File: src/rtl/mem_port_arbiter.sv
// mem_port_arbiter: shares one memory port between the CPU datapath (port 0)
// and the loader/debug DMA (port 1). One transaction in flight at a time; the
// winner's command is latched so memory inputs stay stable for the access.
//
// Ports:
//   clk, reset                       clock, async active-low reset
//   p0_req/we/addr/wdata, p0_ack/rdata   port 0 requester
//   p1_req/we/addr/wdata, p1_ack/rdata   port 1 requester
//   mem_read, mem_write, mem_addr, mem_wdata, mem_rdata   memory side
//   busy      high while a transaction is in progress
//   grant_id  port owning the current/last transaction
module mem_port_arbiter #(
  parameter int unsigned ADDR_W    = 32,
  parameter int unsigned DATA_W    = 32,
  parameter int unsigned MEM_LAT   = 1,
  parameter int unsigned FIXED_PRI = 0
) (
  input  logic              clk,
  input  logic              reset,
  input  logic              p0_req,
  input  logic              p0_we,
  input  logic [ADDR_W-1:0] p0_addr,
  input  logic [DATA_W-1:0] p0_wdata,
  output logic              p0_ack,
  output logic [DATA_W-1:0] p0_rdata,
  input  logic              p1_req,
  input  logic              p1_we,
  input  logic [ADDR_W-1:0] p1_addr,
  input  logic [DATA_W-1:0] p1_wdata,
  output logic              p1_ack,
  output logic [DATA_W-1:0] p1_rdata,
  output logic              mem_read,
  output logic              mem_write,
  output logic [ADDR_W-1:0] mem_addr,
  output logic [DATA_W-1:0] mem_wdata,
  input  logic [DATA_W-1:0] mem_rdata,
  output logic              busy,
  output logic              grant_id
);

  localparam int unsigned CNT_W = (MEM_LAT > 1) ? $clog2(MEM_LAT) : 1;
  localparam logic [CNT_W-1:0] CNT_LAST = CNT_W'(MEM_LAT - 1);

  typedef enum logic [1:0] {
    S_IDLE   = 2'd0,
    S_ACCESS = 2'd1,
    S_RESP   = 2'd2
  } state_e;

  state_e            state_q;
  logic [CNT_W-1:0]  cnt_q;
  logic              last_grant_q;
  logic              we_q;
  logic              p0_ack_q, p1_ack_q;
  logic [DATA_W-1:0] p0_rdata_q, p1_rdata_q;
  logic              mem_read_q, mem_write_q;
  logic [ADDR_W-1:0] mem_addr_q;
  logic [DATA_W-1:0] mem_wdata_q;
  logic              busy_q, grant_q;

  logic              win_d;
  logic              we_d;
  logic [ADDR_W-1:0] addr_d;
  logic [DATA_W-1:0] wdata_d;

  // Winner selection; last_grant resets to 1 so port 0 takes the first contention.
  always_comb begin
    win_d = 1'b0;
    if (p0_req && p1_req) begin
      win_d = (FIXED_PRI != 0) ? 1'b0 : ~last_grant_q;
    end else if (p1_req) begin
      win_d = 1'b1;
    end
    we_d    = win_d ? p1_we    : p0_we;
    addr_d  = win_d ? p1_addr  : p0_addr;
    wdata_d = win_d ? p1_wdata : p0_wdata;
  end

  // IDLE -> ACCESS -> RESP -> IDLE with all outputs registered.
  always_ff @(posedge clk or negedge reset) begin
    if (!reset) begin
      state_q      <= S_IDLE;
      cnt_q        <= '0;
      last_grant_q <= 1'b1;
      we_q         <= 1'b0;
      p0_ack_q     <= 1'b0;
      p1_ack_q     <= 1'b0;
      p0_rdata_q   <= '0;
      p1_rdata_q   <= '0;
      mem_read_q   <= 1'b0;
      mem_write_q  <= 1'b0;
      mem_addr_q   <= '0;
      mem_wdata_q  <= '0;
      busy_q       <= 1'b0;
      grant_q      <= 1'b0;
    end else begin
      // Strobes default low; a write strobe therefore lasts only the cnt==0 cycle.
      p0_ack_q    <= 1'b0;
      p1_ack_q    <= 1'b0;
      mem_write_q <= 1'b0;
      unique case (state_q)
        S_IDLE: begin
          if (p0_req || p1_req) begin
            state_q      <= S_ACCESS;
            cnt_q        <= '0;
            grant_q      <= win_d;
            last_grant_q <= win_d;
            we_q         <= we_d;
            mem_addr_q   <= addr_d;
            mem_wdata_q  <= wdata_d;
            mem_write_q  <= we_d;
            mem_read_q   <= ~we_d;
            busy_q       <= 1'b1;
          end
        end
        S_ACCESS: begin
          if (cnt_q == CNT_LAST) begin
            state_q    <= S_RESP;
            mem_read_q <= 1'b0;
            if (!we_q) begin
              if (grant_q) p1_rdata_q <= mem_rdata;
              else         p0_rdata_q <= mem_rdata;
            end
            // Ack is raised on entry so it is visible for the single RESP cycle.
            p0_ack_q <= ~grant_q;
            p1_ack_q <= grant_q;
          end else begin
            cnt_q <= cnt_q + CNT_W'(1);
          end
        end
        S_RESP: begin
          state_q <= S_IDLE;
          busy_q  <= 1'b0;
        end
        default: begin
          state_q    <= S_IDLE;
          mem_read_q <= 1'b0;
          busy_q     <= 1'b0;
        end
      endcase
    end
  end

  assign p0_ack    = p0_ack_q;
  assign p1_ack    = p1_ack_q;
  assign p0_rdata  = p0_rdata_q;
  assign p1_rdata  = p1_rdata_q;
  assign mem_read  = mem_read_q;
  assign mem_write = mem_write_q;
  assign mem_addr  = mem_addr_q;
  assign mem_wdata = mem_wdata_q;
  assign busy      = busy_q;
  assign grant_id  = grant_q;

endmodule

File: config.mk
export PLATFORM = ihp-sg13g2
export DESIGN_NAME = mem_port_arbiter
export DESIGN_NICKNAME = d
export VERILOG_FILES = /design/src/rtl/mem_port_arbiter.sv
export SDC_FILE = /design/constraint.sdc
export NUM_CORES = 1
export LEC_CHECK = 0
export ABC_AREA = 1
export BUFFER_PORTS_ARGS = -buffer_cell sg13g2_buf_2
export CORE_ASPECT_RATIO = 2
export CORE_UTILIZATION = 45
export CTS_CLUSTER_SIZE = 7
export DETAILED_ROUTE_END_ITERATION = 8
export PLACE_DENSITY = 0.79
export SETUP_SLACK_MARGIN = 0.5
export SLEW_MARGIN = 20
export SYNTH_ARGS = -nofsm -noshare
export SYNTH_HDL_FRONTEND = slang
export SYNTH_SLANG_ARGS = --single-unit
File: constraint.sdc
create_clock -name clk -period 0.8 [get_ports clk]
set_input_delay 0.16 -clock clk [delete_from_list [all_inputs] [get_ports clk]]
set_output_delay 0.16 -clock clk [all_outputs]
set_load 0.005 [all_outputs]
==> run_results.csv, run 1 <==
group,metric,value,unit
timing,max_slew_margin,0.918,
logic_synthesis,ys_seq_area_frac,0.565,
clock_network,clockBufferDepth,3,
timing,max_freq,929,MHz
placed_design,hpwl,24900,um
timing,holdWs,-0.00918,ns
placed_design,portBuffers,299,
floorplanning,design.die.area,39900,um^2
critical_path,cp-end-kind,"flip-flop",
logic_synthesis,ys_types,17,
routing,drtIter0Drc,566,
logic_synthesis,syn-num-nets,932,
clock_network,insertion_delay,0.37,ns
critical_path,crit_fanout,6,
layout,final_area,21900,um^2
timing,finalMaxSlewViolations,0,
clock_network,htreeDepth,5,
global_route,grt_pass1_vias,7559,
timing,finClkSkew,0.0109,ns
logic_synthesis,synth_cells,766,
floorplanning,taps,0,
global_route,grt.overflow.total,0,
floorplanning,core,26000,um^2
routing,avgRoutedWirePerCell,31.9,um
clock_network,root_buffer,"buf_8",
routing,drt-vias-per-instance,5.77,
logic_synthesis,avgSynthCellArea,15.6,um^2
timing,fin_crit_sh,1.35,
timing,rsz0062_at_grt,"yes",
floorplanning,num_rows,60,
layout,syn_to_final_growth,83.2,%
status,failed_checks,"hold timing, fanout limit, setup timing",
clock_network,cts_sinks,138,
logic_synthesis,yosys_warnings,1,
layout,fillerInstances,805,
critical_path,worst_path_max_delay_cell,"dfrbpq_2",
routing,wl,45500,um
critical_path,start_kind,"flip-flop",
timing,final-setup-viol-count,179,
flow_run,drv_cap,0,
routing,final_antenna_net_count,0,
floorplanning,initial_core_util,0.460,
critical_path,reg2reg_slack,-0.28,ns
critical_path,path_cells,"buf_4 > nor3_2 > nand2_2 > buf_8 > buf_16 > buf_1 > o21ai_1",
logic_synthesis,synth_area_leaders,"dfrbpq_1, nand2_1, nand3_1, o21ai_1, buf_8",
global_route,grt_pass1_wl,58300,um
layout,antennaDiodeCount,0,
critical_path,slowest_delay,0.18,ns
floorplanning,ioPinCount,300,
logic_synthesis,synth_top_area_cell,"dfrbpq_1",
critical_path,crit_required,1.02,ns
routing,drc,0,
logic_synthesis,ys_ff_latch,138,
placed_design,dp.cells,1151,
timing,hold_viol,1,
floorplanning,die_x,150,um
timing,drv_fanout,1,
power_and_ir_drop,ir_drop,66.8,mV
placed_design,post-place-ws,-0.339,ns
logic_synthesis,synth_top_cell_area_share,0.565,
clock_network,path_clk_slew,0.03,ns
power_and_ir_drop,leakage,550,nW
timing,setup_ws,-0.276,ns
hold_path,hp-class,"primary input to flip-flop",
timing,tightest_slew,0.205,ns
floorplanning,die_h,266,um
layout,final_cell_count_no_fill,1427,
timing,final.setup.tns,-21.74,ns
routing,vias,8229,
global_route,grt_max_degree,17,
routing,dr.pass1.iters,4,
critical_path,path_class,"flip-flop to flip-flop",
clock_network,cts_tree,"done",
global_route,antenna_found_initial,0,
clock_network,cts_buffers,49,
placed_design,place.gp.congestion,0.565,
placed_design,dpl-instance-area,15800,um^2
timing,period_minus_slack,1.08,ns
layout,nNetsFinal,1585,
power_and_ir_drop,p_per_area,1920,nW/um^2
global_route,track_usage,0.133,
status,outcome,"finished, violations left",
layout,drive_gt1_frac,0.526,
logic_synthesis,syn_area,12000,um^2
critical_path,worst_ep_arrival_time,1.30,ns
## layout by cell type, fill, tap and decap left out, drive strengths merged
master  instances
a21oi           2
o21ai          66
dfrbpq        138
nor3            2
inv            51
nand3          67
nor2            2
buf           702
a21o            1
nand2         396
## worst paths after layout
check,start,to,depth (start not counted)
max,state_q[1],p0_rdata[29],7
max in group asynchronous,reset,p0_rdata[7],3
min reg2reg,mem_wdata[6],mem_wdata[6],2
min in group asynchronous,reset,p0_rdata[10],2
min,mem_rdata[9],p0_rdata[9],3
max reg2reg,state_q[1],p0_rdata[29],7
## layer usage
metal	share of wire	track usage	wire length, um	up-vias
Metal3	0.40	0.192	18300	492
Metal5	0.00053	0	24	-
Metal1	-	-	-	3828
Metal2	0.52	0.344	23600	3899
Metal4	0.080	0.0120	3660	10
## registers in the layout, indices dropped and copies added, names as in the netlist, 2 cells and up
name	count
state_q	2
mem_addr	32
p1_rdata	32
mem_wdata	32
p0_rdata	32
## critical path, delay by kind of cell, from the launching register on
family,cells,cell delay (ns)
buf+inv,4,0.37
simple gates,2,0.26
flops,1,0.18
compound gates,1,0.13
## cells in the mapped netlist
cell type  instances
dfrbpq_1         138
nor3_2             2
buf_4              8
nor2_1             2
inv_1             37
a21oi_1            1
buf_2             20
nand2_1          393
buf_1              3
o21ai_1           66
a21oi_2            1
nand3_1           67
nand2_2            3
a21o_1             1
inv_4              2
inv_2              2
buf_8             20
## area by class of cell
cell class | count | area, um^2 | share of cell area
Inverter | 41 | 263 | 0.0120
Timing Repair Buffer | 653 | 8370 | 0.382
Multi-Input combinational cell | 536 | 4780 | 0.218
Sequential cell | 138 | 6940 | 0.317
Clock buffer | 49 | 1500 | 0.0686
Clock inverter | 10 | 54.4 | 0.00248
## kinds of logic (layout without fill, tap and decap cells)
| logic type | after synthesis | after routing | synth area share |
|---|---|---|---|
| buffers and inverters | 92 | 753 | 0.0860 |
| flip-flops | 138 | 138 | 0.565 |
| AO/OA/AOI/OAI | 69 | 69 | 0.0531 |
| AND/OR/NAND/NOR | 467 | 467 | 0.296 |
## metrics by stage
stage | util | total power, mW
2_1_floorplan | - | 19.3
3_3_place_gp | 0.608 | 23.8
3_5_place_dp | 0.608 | 24.1
4_1_cts | 0.792 | 38.0
5_1_grt | 0.842 | 43.4
6_report | 0.842 | 42.0
## where the power goes
group / switching, mW / internal (mW) / total, mW
sequential: 1.50 / 14.4 / 15.9
combinational: 7.27 / 10.1 / 17.3
clock: 2.79 / 5.96 / 8.75
total: 11.6 / 30.4 / 42.0
## repair_timing
action                                 4_1_cts  5_1_grt
setup endpoints to repair                  393      274
gates resized for setup                    327      104
pin swaps                                   73       16
endpoints found under the hold margin       45       26
setup buffers                              150       67
Power figures use the tool's default switching activity.
==> run 2: changes to the inputs <==
Settings changed: SKIP_LAST_GASP set to 1.
==> run_results.csv, run 2 (synthesized netlist as in run 1, its figures left out) <==
group,metric,value,unit
routing,wl,45100,um
critical_path,reg2reg_slack,-0.31,ns
critical_path,crit_family,"buffers and inverters",
timing,drv_fanout,1,
flow_run,drv_cap,0,
timing,tightest_slew,0.193,ns
critical_path,worstReg2RegStart,"grant_id",
clock_network,root_buffer,"buf_8",
hold_path,hold_depth,3,
power_and_ir_drop,swShare,0.275,
layout,final_cell_count_no_fill,1429,
layout,fillerInstances,785,
power_and_ir_drop,power.share.clock,0.209,
clock_network,htreeDepth,5,
hold_path,worstHoldEndpoint,"p0_rdata[5]",
timing,setup_ws,-0.308,ns
critical_path,crit_required,1.03,ns
routing,drt-vias-per-instance,5.81,
floorplanning,die_x,150,um
critical_path,start_kind,"flip-flop",
clock_network,insertion_delay,0.37,ns
timing,finalMaxSlewViolations,0,
timing,final-setup-viol-count,176,
routing,vias,8304,
timing,period_minus_slack,1.11,ns
clock_network,cts_sinks,138,
power_and_ir_drop,seq_power_share,0.378,
clock_network,path_clk_slew,0.03,ns
floorplanning,ioPinCount,300,
floorplanning,core,26000,um^2
critical_path,slowest_delay,0.19,ns
clock_network,cts_tree,"done",
power_and_ir_drop,intPower,30.4,mW
status,failed_checks,"hold timing, fanout limit, setup timing",
power_and_ir_drop,p_comb_frac,0.412,
power_and_ir_drop,leakage,554,nW
global_route,grt_max_degree,17,
critical_path,worst_path_max_delay_cell,"dfrbpq_2",
timing,max_freq,902,MHz
placed_design,portBuffers,299,
floorplanning,die_h,266,um
layout,antennaDiodeCount,0,
power_and_ir_drop,power,41.9,mW
timing,hold_viol,1,
placed_design,post-place-ws,-0.339,ns
routing,dr.pass1.iters,5,
floorplanning,num_rows,60,
placed_design,dp.cells,1151,
power_and_ir_drop,ir_drop,65.1,mV
floorplanning,taps,0,
floorplanning,initial_core_util,0.460,
critical_path,worst_ep_arrival_time,1.34,ns
timing,finClkSkew,0.0104,ns
critical_path,crit_fanout,7,
layout,layout_common_cells,"buf_2, buf_1, nand2_1",
power_and_ir_drop,p_per_area,1910,nW/um^2
clock_network,clockBufferDepth,3,
clock_network,cts_buffers,49,
hold_path,holdCritStartpoint,"mem_rdata[5]",
global_route,grt_pass1_vias,7472,
placed_design,place.gp.congestion,0.565,
floorplanning,design.die.area,39900,um^2
timing,fin_crit_sh,1.39,
global_route,antenna_found_initial,0,
routing,final_antenna_net_count,0,
critical_path,cp-end-kind,"flip-flop",
critical_path,reg2reg_depth,8,
critical_path,path_cells,"inv_1 > nor3_2 > nand2_2 > buf_8 > buf_1 > buf_4 > nand2_1 > o21ai_1",
routing,drtIter0Drc,621,
power_and_ir_drop,switchingPower,11.5,mW
routing,drc,0,
critical_path,worst-path-buf-inv,4,
critical_path,r2r-end,"p1_rdata[11]",
layout,layout_commonest_cell,"buf_2",
timing,rsz0062_at_grt,"yes",
critical_path,path_class,"flip-flop to flip-flop",
timing,holdWs,-0.00360,ns
routing,avgRoutedWirePerCell,31.5,um
layout,final_util,0.840,
global_route,track_usage,0.131,
placed_design,hpwl,24900,um
layout,drive_gt1_frac,0.523,
layout,syn_to_final_growth,82.7,%
global_route,grt_pass1_wl,57400,um
global_route,grt.overflow.total,0,
timing,max_slew_margin,0.923,
status,outcome,"finished, violations left",
layout,nNetsFinal,1587,
hold_path,hp-class,"primary input to flip-flop",
run 2: cell count changes in the layout (fill, tap and decap cells not counted), sizes merged:
cell,previous run,this run
buf,702,704
run 2: routing by layer:
layer | wire (um) | track usage | vias up
Metal1 | - | - | 3829
Metal2 | 23100 | 0.342 | 3937
Metal3 | 18200 | 0.189 | 528
Metal4 | 3660 | 0.00683 | 10
Metal5 | 80 | 0 | -
run 2: tightest hold or removal path, cell delays in order:
cell     delay (ns)
buf_2          0.06
inv_1          0.05
o21ai_1        0.06
run 2: stage by stage:
step	setup TNS, ns	instance area (um^2)
finish	-21.41	21900
global route	-33.84	21900
CTS	-12.62	20500
detailed placement	-15.99	15800
global placement	-12.11	15800
floorplan	0	12200
run 2: how the worst max path moves through the flow:
stage / startpoint / end / slack (ns) / depth (start not counted)
2_1_floorplan: state_q[1] / mem_addr[0] / 0.001 / 9
3_3_place_gp: p1_req / mem_wdata[24] / -0.14 / 7
3_5_place_dp: p1_req / mem_wdata[11] / -0.34 / 9
4_1_cts: state_q[1] / p0_rdata[23] / -0.13 / 6
5_1_grt: grant_id / p1_rdata[11] / -0.35 / 8
6_report: grant_id / p1_rdata[11] / -0.31 / 8
run 2: what timing repair did:
action / 4_1_cts / 5_1_grt
setup buffers: 150 / 69
pin swaps: 71 / 20
endpoints found under the hold margin: 45 / 33
setup endpoints to repair: 393 / 272
resized for setup: 313 / 110
run 2: area by class of cell:
| class | count | area [um^2] | area share |
|---|---|---|---|
| timing repair buffer | 655 | 8330 | 0.381 |
| sequential | 138 | 6940 | 0.317 |
| multi-input combinational | 536 | 4780 | 0.218 |
| clock buffer | 49 | 1500 | 0.0688 |
| inverter | 41 | 263 | 0.0120 |
| clock inverter | 10 | 54.4 | 0.00249 |
run 2: power groups by stage:
stage / registers, mW / logic (mW) / clock network [mW]
CTS: 15.3 / 14.1 / 8.52
global route: 16.0 / 18.2 / 9.10
detailed placement: 15.1 / 9.00 / 0
global placement: 15.0 / 8.81 / 0
floorplan: 15.0 / 4.35 / 0
finish: 15.8 / 17.3 / 8.77
==> run 3: changes to the inputs <==
Settings changed: ABC_CLOCK_PERIOD_IN_PS set to 1200, CORE_UTILIZATION 45 to 47, PLACE_DENSITY 0.79 to 0.78, SKIP_LAST_GASP 1 to not set.
Clock period 0.8 ns to 1.2 ns, I/O delays scaled along.
==> run_results.csv, run 3 (synthesized netlist as in run 1, its figures left out) <==
group,metric,value,unit
status,outcome,"finished, violations left",
status,failed_checks,"fanout limit",
placed_design,place.gp.congestion,0.584,
floorplanning,core,25000,um^2
routing,wl_metal4,4380,um
critical_path,cp-end-kind,"flip-flop",
global_route,grt_pass1_wl,57100,um
routing,wl,45700,um
power_and_ir_drop,power,27.1,mW
layout,drive_gt1_frac,0.527,
timing,fin_crit_sh,0.877,
critical_path,r2r-end,"p0_rdata[16]",
critical_path,crit_fanout,6,
placed_design,post-place-ws,0.0120,ns
timing,setup_ws,0.148,ns
routing,drt-vias-per-instance,5.97,
critical_path,cp-endpoint,"p0_rdata[16]",
global_route,track_usage,0.133,
critical_path,reg2reg_depth,6,
floorplanning,num_rows,59,
critical_path,setup.worst_path.start,"state_q[0]",
clock_network,htreeDepth,5,
critical_path,critical_path_depth,6,
floorplanning,initial_core_util,0.478,
routing,wl_metal2,22000,um
timing,drv_fanout,1,
power_and_ir_drop,leakage,528,nW
timing,period_minus_slack,1.05,ns
critical_path,start_kind,"flip-flop",
timing,hold_viol,0,
power_and_ir_drop,switchingPower,7.55,mW
critical_path,path_class,"flip-flop to flip-flop",
clock_network,clockBufferDepth,3,
layout,final_area,21200,um^2
timing,tightest_slew,0.274,ns
timing,final-setup-viol-count,0,
clock_network,path_clk_slew,0.03,ns
floorplanning,design.die.area,38500,um^2
power_and_ir_drop,power.share.clock,0.215,
critical_path,crit_family,"buffers and inverters",
placed_design,hpwl,24400,um
clock_network,root_buffer,"buf_8",
routing,drc,0,
floorplanning,ioPinCount,300,
power_and_ir_drop,seq_power_share,0.390,
floorplanning,taps,0,
clock_network,cts_buffers,49,
routing,highest_layer,"Metal5",
placed_design,portBuffers,299,
critical_path,critical_path.most_common_cell,"buf_8",
power_and_ir_drop,p_comb_frac,0.396,
critical_path,worstReg2RegStart,"state_q[0]",
layout,antennaDiodeCount,0,
critical_path,worst_path_max_delay_cell,"dfrbpq_2",
timing,max_slew_margin,0.891,
global_route,grt.overflow.total,0,
floorplanning,die_x,148,um
global_route,grt_pass1_vias,7551,
routing,vias,8318,
timing,rsz0062_at_grt,"yes",
layout,syn_to_final_growth,77.0,%
critical_path,slowest_delay,0.19,ns
power_and_ir_drop,ir_drop,16.0,mV
routing,drtIter0Drc,712,
timing,final.setup.tns,0,ns
layout,layout_common_cells,"buf_2, nand2_1, buf_1",
critical_path,worst-path-buf-inv,3,
clock_network,insertion_delay,0.37,ns
timing,finalMaxSlewViolations,0,
power_and_ir_drop,swShare,0.278,
critical_path,crit_required,1.39,ns
critical_path,path_cells,"inv_4 > nor3_2 > nand2_2 > buf_8 > buf_8 > o21ai_1",
floorplanning,die_h,261,um
global_route,grt_max_degree,17,
global_route,antenna_found_initial,0,
routing,wl_metal3,19300,um
routing,dr.pass1.iters,5,
critical_path,worst_ep_arrival_time,1.24,ns
routing,final_antenna_net_count,0,
clock_network,cts_sinks,138,
hold_path,hp-class,"primary input to flip-flop",
layout,nNetsFinal,1552,
power_and_ir_drop,intPower,19.6,mW
timing,finClkSkew,0.0105,ns
placed_design,dpl-instance-area,15200,um^2
layout,layout_commonest_cell,"buf_2",
timing,max_freq,951,MHz
power_and_ir_drop,p_per_area,1280,nW/um^2
clock_network,cts_tree,"done",
flow_run,drv_cap,0,
routing,avgRoutedWirePerCell,32.8,um
critical_path,reg2reg_slack,0.15,ns
-- run 3: routing by layer --
layer,global-route usage,vias up
Metal4,0.00698,6
Metal5,0,-
Metal2,0.339,3978
Metal3,0.199,575
Metal1,-,3759
-- run 3: worst min-delay path by stage --
stage	end	startpoint	cells after the start	slack, ns
finish	p1_rdata[13]	mem_rdata[13]	3	0.08
CTS	p1_rdata[27]	mem_rdata[27]	3	0.05
floorplan	state_q[1]	state_q[1]	1	0.26
detailed placement	state_q[1]	state_q[1]	1	0.28
global placement	state_q[1]	state_q[1]	1	0.27
global route	p1_rdata[24]	mem_rdata[24]	3	0.05
-- run 3: cell type report --
class / instances / area (um^2)
multi-input cells: 536 / 4760
clock inverters: 10 / 54.4
flip-flops and latches: 138 / 6940
inverters: 41 / 254
repair buffers: 620 / 7660
fillers: 721 / 3870
clock buffers: 49 / 1500
-- run 3: what timing repair did --
action                                  CTS  global route
gates resized for setup                 241           189
endpoints found under the setup margin  268           269
setup buffers                           140            67
pin swaps                                38            40
hold buffers                              0             0
-- run 3: metrics by stage --
stage | std cells | utilization | hold slack (ns)
after floorplan | 766 | - | 0.264
after global placement | 1126 | 0.607 | 0.274
after detailed placement | 1128 | 0.608 | 0.276
after CTS | 1327 | 0.771 | 0.0456
after global routing | 1394 | 0.845 | 0.0505
final | 1394 | 0.845 | 0.0797
-- run 3: power by group through the flow --
stage | Sequential [mW] | Combinational [mW] | Clock [mW]
after floorplan | 10.1 | 3.15 | 0
final | 10.6 | 10.7 | 5.82
after CTS | 10.1 | 7.98 | 5.70
after global routing | 10.7 | 11.4 | 6.06
after global placement | 10.1 | 5.31 | 0
after detailed placement | 10.1 | 5.47 | 0
-- run 3: worst reg2reg max path: stages, from the launching register on --
cell,delay [ns]
dfrbpq_2,0.19
inv_4,0.04
nor3_2,0.11
nand2_2,0.14
buf_8,0.13
buf_8,0.08
o21ai_1,0.18
